**src/rtl/mc_ctrl_fsm.sv**
```systemverilog
// Multi-cycle MIPS main controller. Sequences fetch, decode, execute, memory
// and writeback for lw, sw, R-type, beq, addi and j, and drives the datapath
// mux selects, write enables and the 2-bit aluop for alu_cu
// (0=add, 1=use funct, 2=sub, 3=add).
//
// Optional feature: define MC_CTRL_BNE_EN to decode bne (opcode 000101) into
// state BNE(13). Without it 000101 is illegal and state 13 is an unused code.
//
// Ports:
//   clk        system clock, rising edge
//   rst_n      asynchronous active-low reset (state -> IDLE, outputs 0)
//   opcode     instr[31:26] from the IR; sampled in DECODE and MEMADR
//   zero       ALU zero flag, used by the branch states
//   mem_ready  memory handshake; an access completes in the cycle it is 1
//   pc_en      PC load enable
//   iord       memory address select: 0=PC, 1=ALUOut
//   mem_write  memory write strobe
//   ir_write   instruction register load
//   reg_write  register file write
//   reg_dst    0=rt, 1=rd
//   mem_to_reg 0=ALUOut, 1=MDR
//   alu_src_a  0=PC, 1=rs
//   alu_src_b  00=rt, 01=4, 10=signext imm, 11=signext imm<<2
//   pc_src     00=ALU result, 01=ALUOut, 10=jump target
//   aluop      operation class for alu_cu
//   illegal    pulse on an unrecognised opcode or unused state encoding
//   state      current state, for debug
module mc_ctrl_fsm (
  input  logic       clk,
  input  logic       rst_n,
  input  logic [5:0] opcode,
  input  logic       zero,
  input  logic       mem_ready,
  output logic       pc_en,
  output logic       iord,
  output logic       mem_write,
  output logic       ir_write,
  output logic       reg_write,
  output logic       reg_dst,
  output logic       mem_to_reg,
  output logic       alu_src_a,
  output logic [1:0] alu_src_b,
  output logic [1:0] pc_src,
  output logic [1:0] aluop,
  output logic       illegal,
  output logic [3:0] state
);

  typedef enum logic [3:0] {
    StIdle   = 4'd0,
    StFetch  = 4'd1,
    StDecode = 4'd2,
    StMemAdr = 4'd3,
    StMemRd  = 4'd4,
    StMemWb  = 4'd5,
    StMemWr  = 4'd6,
    StExec   = 4'd7,
    StAluWb  = 4'd8,
    StBeq    = 4'd9,
    StAddiEx = 4'd10,
    StAddiWb = 4'd11,
    StJump   = 4'd12,
    StBne    = 4'd13
  } state_e;

  localparam logic [5:0] OpRType = 6'b000000;
  localparam logic [5:0] OpJ     = 6'b000010;
  localparam logic [5:0] OpBeq   = 6'b000100;
  localparam logic [5:0] OpAddi  = 6'b001000;
  localparam logic [5:0] OpLw    = 6'b100011;
  localparam logic [5:0] OpSw    = 6'b101011;
`ifdef MC_CTRL_BNE_EN
  localparam logic [5:0] OpBne   = 6'b000101;
`endif

  localparam logic [1:0] AluAdd   = 2'd0;
  localparam logic [1:0] AluFunct = 2'd1;
  localparam logic [1:0] AluSub   = 2'd2;

  state_e state_q, state_d;

  always_ff @(posedge clk or negedge rst_n) begin
    if (!rst_n) begin
      state_q <= StIdle;
    end else begin
      state_q <= state_d;
    end
  end

  assign state = state_q;

  always_comb begin
    state_d    = state_q;
    pc_en      = 1'b0;
    iord       = 1'b0;
    mem_write  = 1'b0;
    ir_write   = 1'b0;
    reg_write  = 1'b0;
    reg_dst    = 1'b0;
    mem_to_reg = 1'b0;
    alu_src_a  = 1'b0;
    alu_src_b  = 2'b00;
    pc_src     = 2'b00;
    aluop      = AluAdd;
    illegal    = 1'b0;

    case (state_q)
      StIdle: begin
        state_d = StFetch;
      end

      // PC + 4 is computed every FETCH cycle but only committed, together
      // with the IR load, in the cycle memory returns the instruction.
      StFetch: begin
        alu_src_b = 2'b01;
        ir_write  = mem_ready;
        pc_en     = mem_ready;
        if (mem_ready) begin
          state_d = StDecode;
        end
      end

      // Branch target PC + (imm << 2) is precomputed into ALUOut here.
      StDecode: begin
        alu_src_b = 2'b11;
        case (opcode)
          OpLw, OpSw: state_d = StMemAdr;
          OpRType:    state_d = StExec;
          OpBeq:      state_d = StBeq;
          OpAddi:     state_d = StAddiEx;
          OpJ:        state_d = StJump;
`ifdef MC_CTRL_BNE_EN
          OpBne:      state_d = StBne;
`endif
          default: begin
            state_d = StFetch;
            illegal = 1'b1;
          end
        endcase
      end

      StMemAdr: begin
        alu_src_a = 1'b1;
        alu_src_b = 2'b10;
        state_d   = (opcode == OpSw) ? StMemWr : StMemRd;
      end

      StMemRd: begin
        iord = 1'b1;
        if (mem_ready) begin
          state_d = StMemWb;
        end
      end

      StMemWb: begin
        mem_to_reg = 1'b1;
        reg_write  = 1'b1;
        state_d    = StFetch;
      end

      // Write strobe stays high for the whole access, not just the last cycle.
      StMemWr: begin
        iord      = 1'b1;
        mem_write = 1'b1;
        if (mem_ready) begin
          state_d = StFetch;
        end
      end

      StExec: begin
        alu_src_a = 1'b1;
        aluop     = AluFunct;
        state_d   = StAluWb;
      end

      StAluWb: begin
        reg_dst   = 1'b1;
        reg_write = 1'b1;
        state_d   = StFetch;
      end

      StBeq: begin
        alu_src_a = 1'b1;
        aluop     = AluSub;
        pc_src    = 2'b01;
        pc_en     = zero;
        state_d   = StFetch;
      end

      StAddiEx: begin
        alu_src_a = 1'b1;
        alu_src_b = 2'b10;
        state_d   = StAddiWb;
      end

      StAddiWb: begin
        reg_write = 1'b1;
        state_d   = StFetch;
      end

      StJump: begin
        pc_src  = 2'b10;
        pc_en   = 1'b1;
        state_d = StFetch;
      end

`ifdef MC_CTRL_BNE_EN
      StBne: begin
        alu_src_a = 1'b1;
        aluop     = AluSub;
        pc_src    = 2'b01;
        pc_en     = ~zero;
        state_d   = StFetch;
      end
`endif

      // Unused encodings recover to FETCH and flag the event.
      default: begin
        illegal = 1'b1;
        state_d = StFetch;
      end
    endcase
  end

endmodule

```
**config.mk**
```make
export PLATFORM = asap7
export DESIGN_NAME = mc_ctrl_fsm
export DESIGN_NICKNAME = d
export VERILOG_FILES = /design/src/rtl/mc_ctrl_fsm.sv
export SDC_FILE = /design/constraint.sdc
export NUM_CORES = 1
export LEC_CHECK = 0
export BUFFER_PORTS_ARGS = -buffer_cell BUFx2_ASAP7_75t_R
export CELL_PAD_IN_SITES_DETAIL_PLACEMENT = 0
export CELL_PAD_IN_SITES_GLOBAL_PLACEMENT = 1
export CORE_UTILIZATION = 39
export CORNER = BC
export DETAILED_ROUTE_END_ITERATION = 8
export PLACE_DENSITY = 0.95
export SLEW_MARGIN = 20
export SYNTH_ARGS = -nofsm -noshare
export SYNTH_HDL_FRONTEND = slang
export SYNTH_SLANG_ARGS = --single-unit
export TNS_END_PERCENT = 50
```
**constraint.sdc**
```tcl
# times in ps, capacitances in fF
create_clock -name clk -period 300 [get_ports clk]
set_input_delay 30 -clock clk [delete_from_list [all_inputs] [get_ports clk]]
set_output_delay 30 -clock clk [all_outputs]
set_load 2 [all_outputs]
```
# Yosys cells after proc, flatten, opt, wreduce, memory -nomap -nowiden
# Index checks and enable logic that the tools add are counted.
[totals]
inputBits = 10
word_cells = 50
ff_bits = 4
output_inout_bits = 19
[classes]
n_reduce_logical = 10
eq_ne = 20
muxes = 19
[ops]
columns = ["cell", "count"]
rows = [
  ["one-hot mux 4 bit (7 select lines)", 1],
  ["== test 4 bit, second input constant", 5],
  ["one-hot mux 4 bit (5 select lines)", 1],
  ["== test 4 x 3 -> 1 bit, second input constant", 4],
  ["== test 6 bit, second input constant", 2],
  ["2-to-1 mux 4 bit", 3],
  ["OR reduction 12 bit", 1],
  ["== test 4 x 2 -> 1 bit, second input constant", 2],
  ["2-to-1 mux 1 bit", 8],
  ["one-hot mux 2 bit (2 select lines)", 2],
  ["== test 6 x 2 -> 1 bit, second input constant", 1],
  ["== test 6 x 3 -> 1 bit, second input constant", 1],
  ["== test 6 x 4 -> 1 bit, second input constant", 1],
  ["logical NOT 6 bit", 1],
  ["!= test 2 bit, second input constant", 3],
  ["one-hot mux 2 bit (3 select lines)", 1],
  ["OR reduction 2 bit", 3],
  ["OR reduction 6 bit", 1],
  ["== test 4 x 1 -> 1 bit, second input constant", 1],
  ["logical NOT 4 bit", 1],
  ["OR reduction 4 bit", 1],
  ["one-hot mux 1 bit (3 select lines)", 1],
  ["AND reduction 3 bit", 1],
  ["OR reduction 3 bit", 1],
  ["other kinds (2)", 2],
]

# Longest topological paths before layout
# Gate-level depths: netlist of the first run.
[depth]
depth_word = 4
ltp_mapped = 5
mapped_depth_nobuf = 4

# Least setup slack after synthesis of the first run
# Ideal clock, no wire load.
[synth_timing]
kind = "reg-to-output"
startpoint = "register state_q[0], in the netlist state[0]"
endpoint = "output alu_src_a"
required_ps = 270.0
arrival_time_ps = 140.8
path_buffers = 1
slack_ps = 129.2
path_stages_with_launch = 6
path_cell_list = "DFFASRHQNx1 > BUFx3 > NAND2x1 > NOR2x1 > AO21x1 > AO21x1"
[synth_via]
elab_chain_cells = 3
word_cells_on_any_way = 6
[synth_rtl]
columns = ["element", "line_no", "source"]
rows = [
  ["from (decl)", "80", "state_e state_q, state_d;"],
  ["from (signal assigned)", "84", "state_q <= StIdle;"],
  ["from (signal assigned)", "86", "state_q <= state_d;"],
  ["== test 4 bit, or another cell as far along", "107", "case (state_q)"],
  ["OR reduction 4 bit (no source line) *", "-", ""],
  ["2-to-1 mux 1 bit *", "107", ""],
  ["to (decl)", "41", "output logic alu_src_a,"],
]
# Every way passes the cells marked *; elsewhere a longest branch is shown, timed or not.

# Final worst setup path of the first run
[layout_timing]
startpoint = "register state_q[3], in the netlist state[3]"
endpoint = "output reg_write"
[layout_via]
elab_chain_cells = 3
word_cells_on_any_way = 5
[layout_rtl]
columns = ["element", "line_no", "source"]
rows = [
  ["== test 4 bit / == test 4 x 3 -> 1 bit (equally long branches)", "107", ""],
  ["OR reduction 3 bit (no source line) *", "-", ""],
  ["2-to-1 mux 1 bit *", "107", ""],
  ["to (decl)", "38", "output logic reg_write,"],
]
# Marks and branches as above.

==> results of run 1 <==
## through the flow
step / area (sq um) / hold WS (ps)
finish: 12.1 / 10.2
global route: 12.1 / 10.4
CTS: 12.1 / 10.4
detailed placement: 11.9 / 26.9
global placement: 11.9 / 26.7
floorplan: 9.37 / 13.1
## worst max path at each step
stage,startpoint,endpoint,slack (ps)
finish,state[3]$_DFFE_PN0P_,reg_write,62
global route,state[3]$_DFFE_PN0P_,reg_write,55
CTS,state[3]$_DFFE_PN0P_,reg_write,63
detailed placement,state[3]$_DFFE_PN0P_,reg_write,90
global placement,state[3]$_DFFE_PN0P_,reg_write,93
floorplan,state[0]$_DFFE_PN0P_,alu_src_a,129
## routing by layer
layer	wire, um	up-vias	part of all wire
M7	0	-	0
M6	0	0	0
M5	7	0	0.034
M4	20	12	0.097
M3	97	58	0.47
M2	81	441	0.39
M1	-	343	-
## layout by cell type (no fill, tap or decap), types with 2 or more instances in the layout
| cell type | Yosys | final |
|---|---|---|
| BUFx2 | 2 | 32 |
| AO21x1 | 9 | 9 |
| AND3x1 | 7 | 7 |
| NOR2x1 | 6 | 6 |
| OR3x1 | 5 | 5 |
| AND2x2 | 5 | 5 |
| INVx1 | 4 | 4 |
| OA211x2 | 4 | 4 |
| DFFASRHQNx1 | 4 | 4 |
| TIEHIx1 | 1 | 4 |
| AND4x1 | 3 | 3 |
| OAI21x1 | 3 | 3 |
| INVx4 | 2 | 2 |
| NAND2x1 | 2 | 2 |
| XNOR2x2 | 2 | 2 |
| AO32x1 | 2 | 2 |
| OA21x2 | 2 | 2 |
## logic make-up after synthesis
family	share of synthesized area
AOI/OAI and AO/OA	0.298
DFF	0.164
xor gates and xnor gates	0.0521
other	0.00473
and+or+nand+nor	0.369
buffers and inverters	0.112
## timing repair
| item | 4_1_cts | 5_1_grt |
|---|---|---|
| hold buffers | 1 | 0 |
| setup buffers | 0 | 0 |
| hold endpoints to repair | 4 | 0 |
## worst reg2reg max path, stage delays in order (launching register included)
cell and delay, ps:
DFFASRHQNx1 75, INVx2 35, AND4x1 27, AO32x1 18, OA22x2 17
## layout make-up
cell class	instances	area [sq um]	area share
inverters	8	0.481	0.0396
flip-flops and latches	4	1.52	0.125
tie cells	4	0.175	0.0144
multi-input cells	61	6.65	0.547
clock buffers	3	0.219	0.0180
well taps	34	0.991	0.0816
repair buffers	29	2.11	0.174
## power by group through the flow
| stage | combinational, W | sequential, W | clock, W |
|---|---|---|---|
| 5_1_grt | 0.000187 | 0.0000703 | 0.0000220 |
| 4_1_cts | 0.000180 | 0.0000678 | 0.0000209 |
| 2_1_floorplan | 0.000163 | 0.0000424 | 0 |
| 3_3_place_gp | 0.000179 | 0.0000678 | 0 |
| 3_5_place_dp | 0.000179 | 0.0000681 | 0 |
| 6_report | 0.000179 | 0.0000681 | 0.0000210 |
==> metrics, run 1 <==
Fill cells 145; placed insts 139; synthesized cell area 9.24 sq um; Data arrival, critical path 208 ps; #FFs+latches synth 4; crit end category output port; I/O Buffers 28; share of the synthesized area in the top cell type 0.164; Final Hold Violating Endpoints 0; Gate power share 0.667; CP max stage cell DFFASRHQNx1; Root Buffer BUFx2; FFs w/ async S/R, synth 1.00; GR Util M3 0.106; largest net degree at the start of global routing 17; r2r startpoint state[1]$_DFFE_PN0P_; M2 GRT Util 0.127; DPL Wire Length 160 um; Synth Area per Inst 0.116 sq um; post_cts resized 0; first-pass GRT wire length 353 um; sequential power share 0.254; WP depth 5; final non-filler cell total 143; Layout Utilization 0.551; post-synthesis sequential area ratio 0.164; Total Routing Usage GR 0.0551; Max Clk Rate 4200 MHz; initial drt markers 57; number of diodes 0; predominant post-synthesis flop cell DFFASRHQNx1; Clock transition at path regs 7 ps; Vias/cell 5.97; startpoint types register; number of remaining DRC errors 0; Worst-Margin Slew 106 ps; Area contributors post-synth DFFASRHQNx1, AO21x1, AND3x1; Routed Wire Length 207 um; total grt overflow 0; CTS tree built; # clock sinks 4; post-route antenna net violation count 0; gpl congestion 0.490; Final TNS setup 0 ps; CTS H-tree depth 1; Setup Crit Path Kind register to output port; most frequent cells after synthesis AO21x1, AND3x1, NOR2x1, AND2x2, OR3x1; headroom to the max-slew limit 0.669; NetSw 0.000126 W; M4 usage 0.0163; Starting Density 0.419; # nets final 121; final total power 0.000268 W; GR peak layer M2; Distinct cells, synth 32; RSZ-0062 raised after global routing false; vias in the first global route 811; vias 854; area grow syn2layout 31.4%; setup violators final 0; worst-case vdd ir drop 6.36 mV; worst r2r path cells 4; max-cap viol count 0; leakage 7.01 nW; max-slew violation total from the final report 0; worst slack, placed 90.2 ps; Die Span X 6.87 um; Routed WL per cell 1.45 um; Crit path required time 270 ps; post-synth top area cell DFFASRHQNx1; cell with the most instances after synthesis AO21x1; Internal 0.000142 W; Pwr per Cell Area 22000 nW/um^2; Sw Share 0.471; cell family with most CP delay flip-flops; DRT Pass-1 Iters 2; r2r setup slk 114 ps; fin worst setup slack 62.1 ps; CP Cell Sequence INVx4 -> OR3x1 -> OAI21x1 -> AO32x1 -> BUFx2; die height 6.87 um; CTS Buf Count 3; Clk network pwr share 0.078; Largest register FFs 4; period utilisation layout 0.793; hold crit path type input pin to async pin; Largest stage delay, worst path 83 ps; CP bufs+invs 2; yosys warns 1; Reg-to-Reg End state[1]$_DFFE_PN0P_; Core Area 22.1 sq um; final period demand of the worst path 238 ps; Gate Count Post-Synth 80; share of cells above drive strength 1 0.523; die area 47.2 sq um; clock skew after layout 1.18 ps; worst-path fanout max 16; status complete, no violations; deepest clock path buffer count 2; Clock Latency Late Sink 25 ps; I/O pins 29; row count 17
Power figures use the tool's default switching activity.
==> inputs of run 2 (changes only) <==
--- a/config.mk
+++ b/config.mk
@@ -8,10 +8,10 @@
 export BUFFER_PORTS_ARGS = -buffer_cell BUFx2_ASAP7_75t_R
 export CELL_PAD_IN_SITES_DETAIL_PLACEMENT = 0
 export CELL_PAD_IN_SITES_GLOBAL_PLACEMENT = 1
-export CORE_UTILIZATION = 39
+export CORE_UTILIZATION = 32
 export CORNER = BC
 export DETAILED_ROUTE_END_ITERATION = 8
-export PLACE_DENSITY = 0.95
+export PLACE_DENSITY = 0.84
 export SLEW_MARGIN = 20
 export SYNTH_ARGS = -nofsm -noshare
 export SYNTH_HDL_FRONTEND = slang
==> constraint.sdc (replaced) <==
# times in ps, capacitances in fF
create_clock -name clk -period 190 [get_ports clk]
set_input_delay 19 -clock clk [delete_from_list [all_inputs] [get_ports clk]]
set_output_delay 19 -clock clk [all_outputs]
set_load 2 [all_outputs]
==> run 2 against run 1 <==
Flip-flop and latch count unchanged. Cell count up 17%. Sequential power down 14%. First-iteration DRC count down 58%. Clock-buffer cell count unchanged. Largest power group unchanged. Total power up 100%. Critical endpoint is now pc_en. Worst hold slack better by 0.57 ps.
==> metrics, run 2 (synthesized netlist as in run 1, its figures left out) <==
status complete, no violations; # nets final 142; fin worst setup slack 3.26 ps; worst-case vdd ir drop 18.4 mV; RSZ-0062 raised after global routing true; worst-path fanout max 10; share of cells above drive strength 1 0.600; vias 960; Crit path required time 171 ps; area grow syn2layout 55.4%; Root Buffer BUFx2; Largest register FFs 4; Clock Latency Late Sink 26 ps; deepest clock path buffer count 2; DPL Wire Length 178 um; Core Area 27.4 sq um; Worst-Margin Slew 39.4 ps; I/O pins 29; Layout Utilization 0.524; vias in the first global route 877; Clock transition at path regs 8 ps; worst slack, placed 18.7 ps; Routed WL per cell 1.42 um; die area 54.4 sq um; Final TNS setup 0 ps; row count 19; initial drt markers 24; headroom to the max-slew limit 0.877; max-cap viol count 0; Vias/cell 5.71; # clock sinks 4; leakage 9.18 nW; CTS tree built; CTS Buf Count 3; total grt overflow 0; post-route antenna net violation count 0; Starting Density 0.337; CTS H-tree depth 1; commonest non-fill, non-tap cell in the layout BUFx2; hold crit path type input pin to async pin; Routed Wire Length 239 um; period utilisation layout 0.983; die height 7.37 um; Placed Area 12.5 sq um; Setup Crit Path Kind register to output port; Final Hold Violating Endpoints 0; Die Span X 7.37 um; I/O Buffers 28; clock skew after layout 1.20 ps; Max Clk Rate 5350 MHz; design area 14.4 sq um; WHS 10.7 ps; number of remaining DRC errors 0; setup violators final 0; gpl congestion 0.476; DRT Pass-1 Iters 2; startpoint types register; Total Routing Usage GR 0.0547; Pwr per Cell Area 37700 nW/um^2; Data arrival, critical path 168 ps; max-slew violation total from the final report 0; final period demand of the worst path 187 ps; number of diodes 0; crit end category output port; largest net degree at the start of global routing 11; first-pass GRT wire length 382 um; commonest non-fill, non-tap cells in the layout BUFx2, BUFx3, AO21x1
run 2: cell count changes in the layout (fill, tap and decap cells not counted):
| cell | change |
|---|---|
| INVx5 | +1 |
| BUFx6f | +4 |
| BUFx3 | +18 |
| BUFx2 | -1 |
| INVx4 | -1 |
run 2: timing repair:
action                                  CTS  global route
setup buffers                             7             8
resized for setup                         1             2
hold endpoints to repair                  4             0
pin swaps                                 0             2
hold buffers                              2             0
endpoints found under the setup margin    5             6
run 2: metrics by stage:
stage / instances / total power (W)
detailed placement: 148 / 0.000415
CTS: 160 / 0.000499
global route: 168 / 0.000560
floorplan: 83 / 0.000324
global placement: 148 / 0.000416
finish: 168 / 0.000542
run 2: final cells by class:
| type | count | area (sq um) |
|---|---|---|
| Clock buffer | 3 | 0.219 |
| Fill cell | 151 | 13.1 |
| Inverter | 8 | 0.496 |
| Multi-Input combinational cell | 61 | 6.65 |
| Sequential cell | 4 | 1.52 |
| Tap cell | 38 | 1.11 |
| Tie cell | 4 | 0.175 |
| Timing Repair Buffer | 50 | 4.20 |
run 2: power breakdown:
part,internal [W],total [W],switching [W]
clock,0.0000208,0.0000341,0.0000133
combinational,0.000246,0.000449,0.000203
sequential,0.0000464,0.0000585,0.0000122
total,0.000313,0.000542,0.000228
run 2: path summary, 6_finish.rpt:
path | start | to | slack [ps] | depth (start not counted)
hold / removal | rst_n | state[1]$_DFFE_PN0P_ | 11 | 3
max in group asynchronous | rst_n | state[0]$_DFFE_PN0P_ | 168 | 3
min in group clk | opcode[3] | state[2]$_DFFE_PN0P_ | 33 | 4
setup reg to reg | state[1]$_DFFE_PN0P_ | state[1]$_DFFE_PN0P_ | 25 | 6
hold reg to reg | state[3]$_DFFE_PN0P_ | state[0]$_DFFE_PN0P_ | 63 | 2
setup / recovery | state[0]$_DFFE_PN0P_ | pc_en | 3 | 6
run 2: critical path, stage by stage, from the launching register on:
cell and delay (ps):
DFFASRHQNx1 41, BUFx6f 18, INVx5 9, AND5x1 32, AO21x1 13, OR2x2 13
BUFx2 14
run 2: metal layers:
metal  up-vias  wire length, um  global-route usage
M7           -                0                   0
M6           0                0                   0
M5           0                5              0.0220
M4           7               36              0.0208
M3          75              110               0.109
M2         493               86               0.115
M1         385                -                   -
==> inputs of run 3 (changes only) <==
--- a/config.mk
+++ b/config.mk
@@ -11,6 +11,7 @@
 export CORE_UTILIZATION = 32
 export CORNER = BC
 export DETAILED_ROUTE_END_ITERATION = 8
+export HOLD_SLACK_MARGIN = 15.0
 export PLACE_DENSITY = 0.84
 export SLEW_MARGIN = 20
 export SYNTH_ARGS = -nofsm -noshare
==> run 3 against run 2 <==
Flip-flop and latch count did not move. Total power rose by 0.30%. Sequential share of layout area fell by 0.053 points.
==> metrics, run 3 (synthesized netlist as in run 1, its figures left out) <==
Starting Density 0.337; total grt overflow 0; Root Buffer BUFx2; first-pass GRT wire length 381 um; clock skew after layout 1.28 ps; worst-path fanout max 7; period utilisation layout 0.984; post-route antenna net violation count 0; Final Hold Violating Endpoints 0; row count 19; worst r2r path cells 6; setup violators final 0; die height 7.37 um; r2r setup slk 26 ps; Core Area 27.4 sq um; number of diodes 0; Pwr per Cell Area 37600 nW/um^2; CTS Buf Count 3; commonest non-fill, non-tap cells in the layout BUFx2, BUFx3, AO21x1; Reg-to-Reg End state[1]$_DFFE_PN0P_; Max Clk Rate 5350 MHz; Setup Crit Path Kind register to output port; crit end category output port; uppermost routed layer M5; RSZ-0062 raised after global routing true; vias 965; Clock Latency Late Sink 26 ps; DR WL M4 38 um; hold crit path type input pin to async pin; WHS 22.3 ps; initial drt markers 19; # clock sinks 4; Data arrival, critical path 168 ps; CTS tree built; DPL Wire Length 178 um; cell family with most CP delay simple AND/OR/NAND/NOR gates; deepest clock path buffer count 2; number of remaining DRC errors 0; final period demand of the worst path 187 ps; Largest register FFs 4; Routed WL per cell 1.44 um; final non-filler cell total 169; Layout Utilization 0.526; max-slew violation total from the final report 0; status complete, no violations; vias in the first global route 881; Largest stage delay, worst path 43 ps; M3 wire length 112 um; # nets final 143; Vias/cell 5.71; I/O Buffers 28; leakage 9.23 nW; commonest non-fill, non-tap cell in the layout BUFx2; worst-case vdd ir drop 18.5 mV; share of cells above drive strength 1 0.603; r2r startpoint state[1]$_DFFE_PN0P_; gpl congestion 0.476; Crit path required time 171 ps; I/O pins 29; headroom to the max-slew limit 0.877; area grow syn2layout 56.1%; M2 Wirelength 85 um; largest net degree at the start of global routing 11; Routed Wire Length 243 um; die area 54.4 sq um; max-cap viol count 0; Clock transition at path regs 8 ps; Worst-Margin Slew 39.4 ps; placed insts 148; CP Cell Sequence BUFx3 -> INVx3 -> AND2x2 -> AND3x1 -> OR2x2 -> BUFx2; startpoint types register; Total Routing Usage GR 0.0547; CP max stage cell DFFASRHQNx1; DRT Pass-1 Iters 2; Die Span X 7.37 um; CTS H-tree depth 1; CP bufs+invs 3
## run 3: cell types whose count changed in the layout (fill, tap and decap cells not counted)
cell / change
BUFx2: +1
## run 3: cell type report
type / instances / area [sq um]
fill: 153 / 13.0
multi-input combinational: 61 / 6.65
timing repair buffer: 51 / 4.27
sequential: 4 / 1.52
tap: 38 / 1.11
inverter: 8 / 0.496
clock buffer: 3 / 0.219
tie: 4 / 0.175
## run 3: how the worst max path moves through the flow
stage,depth (start not counted),slack [ps],start,to
6_report,6,3,state[2]$_DFFE_PN0P_,pc_en
5_1_grt,6,-2,state[0]$_DFFE_PN0P_,pc_en
4_1_cts,4,0.5,state[1]$_DFFE_PN0P_,illegal
3_5_place_dp,5,19,state[2]$_DFFE_PN0P_,alu_src_a
3_3_place_gp,5,20,state[3]$_DFFE_PN0P_,state[1]$_DFFE_PN0P_
2_1_floorplan,5,30,state[0]$_DFFE_PN0P_,alu_src_a
## run 3: metrics by stage
stage          setup TNS [ps]  setup WS [ps]  total power, W  area [sq um]
2_1_floorplan               0           30.2        0.000324          9.37
3_3_place_gp                0           20.4        0.000416          12.5
3_5_place_dp                0           18.7        0.000415          12.5
4_1_cts                     0          0.495        0.000499          13.6
5_1_grt                 -4.09          -2.18        0.000561          14.4
6_report                    0           3.03        0.000543          14.4
## run 3: repair_timing
| action | CTS | global route |
|---|---|---|
| endpoints found under the hold margin | 4 | 0 |
| resized for setup | 1 | 2 |
| hold buffers | 3 | 0 |
| pin swaps | 0 | 2 |
| setup endpoints to repair | 5 | 6 |
| setup buffers | 7 | 8 |
## run 3: metal layers
metal | vias to the layer above | GRT usage
M1 | 387 | -
M2 | 486 | 0.115
M3 | 85 | 0.109
M4 | 7 | 0.0208
M5 | 0 | 0.0220
M6 | 0 | 0
M7 | - | 0
## run 3: tightest hold or removal path, delay by kind of cell
kind,cells,cell delay (ps)
buffers and inverters,4,49
## run 3: report_power, final
group | leakage (nW) | switching (W) | internal, W | total [W]
Combinational | 8.65 | 0.000205 | 0.000246 | 0.000451
Sequential | 0.444 | 0.0000117 | 0.0000464 | 0.0000581
Clock | 0.130 | 0.0000134 | 0.0000208 | 0.0000342
Total | 9.23 | 0.000230 | 0.000313 | 0.000543
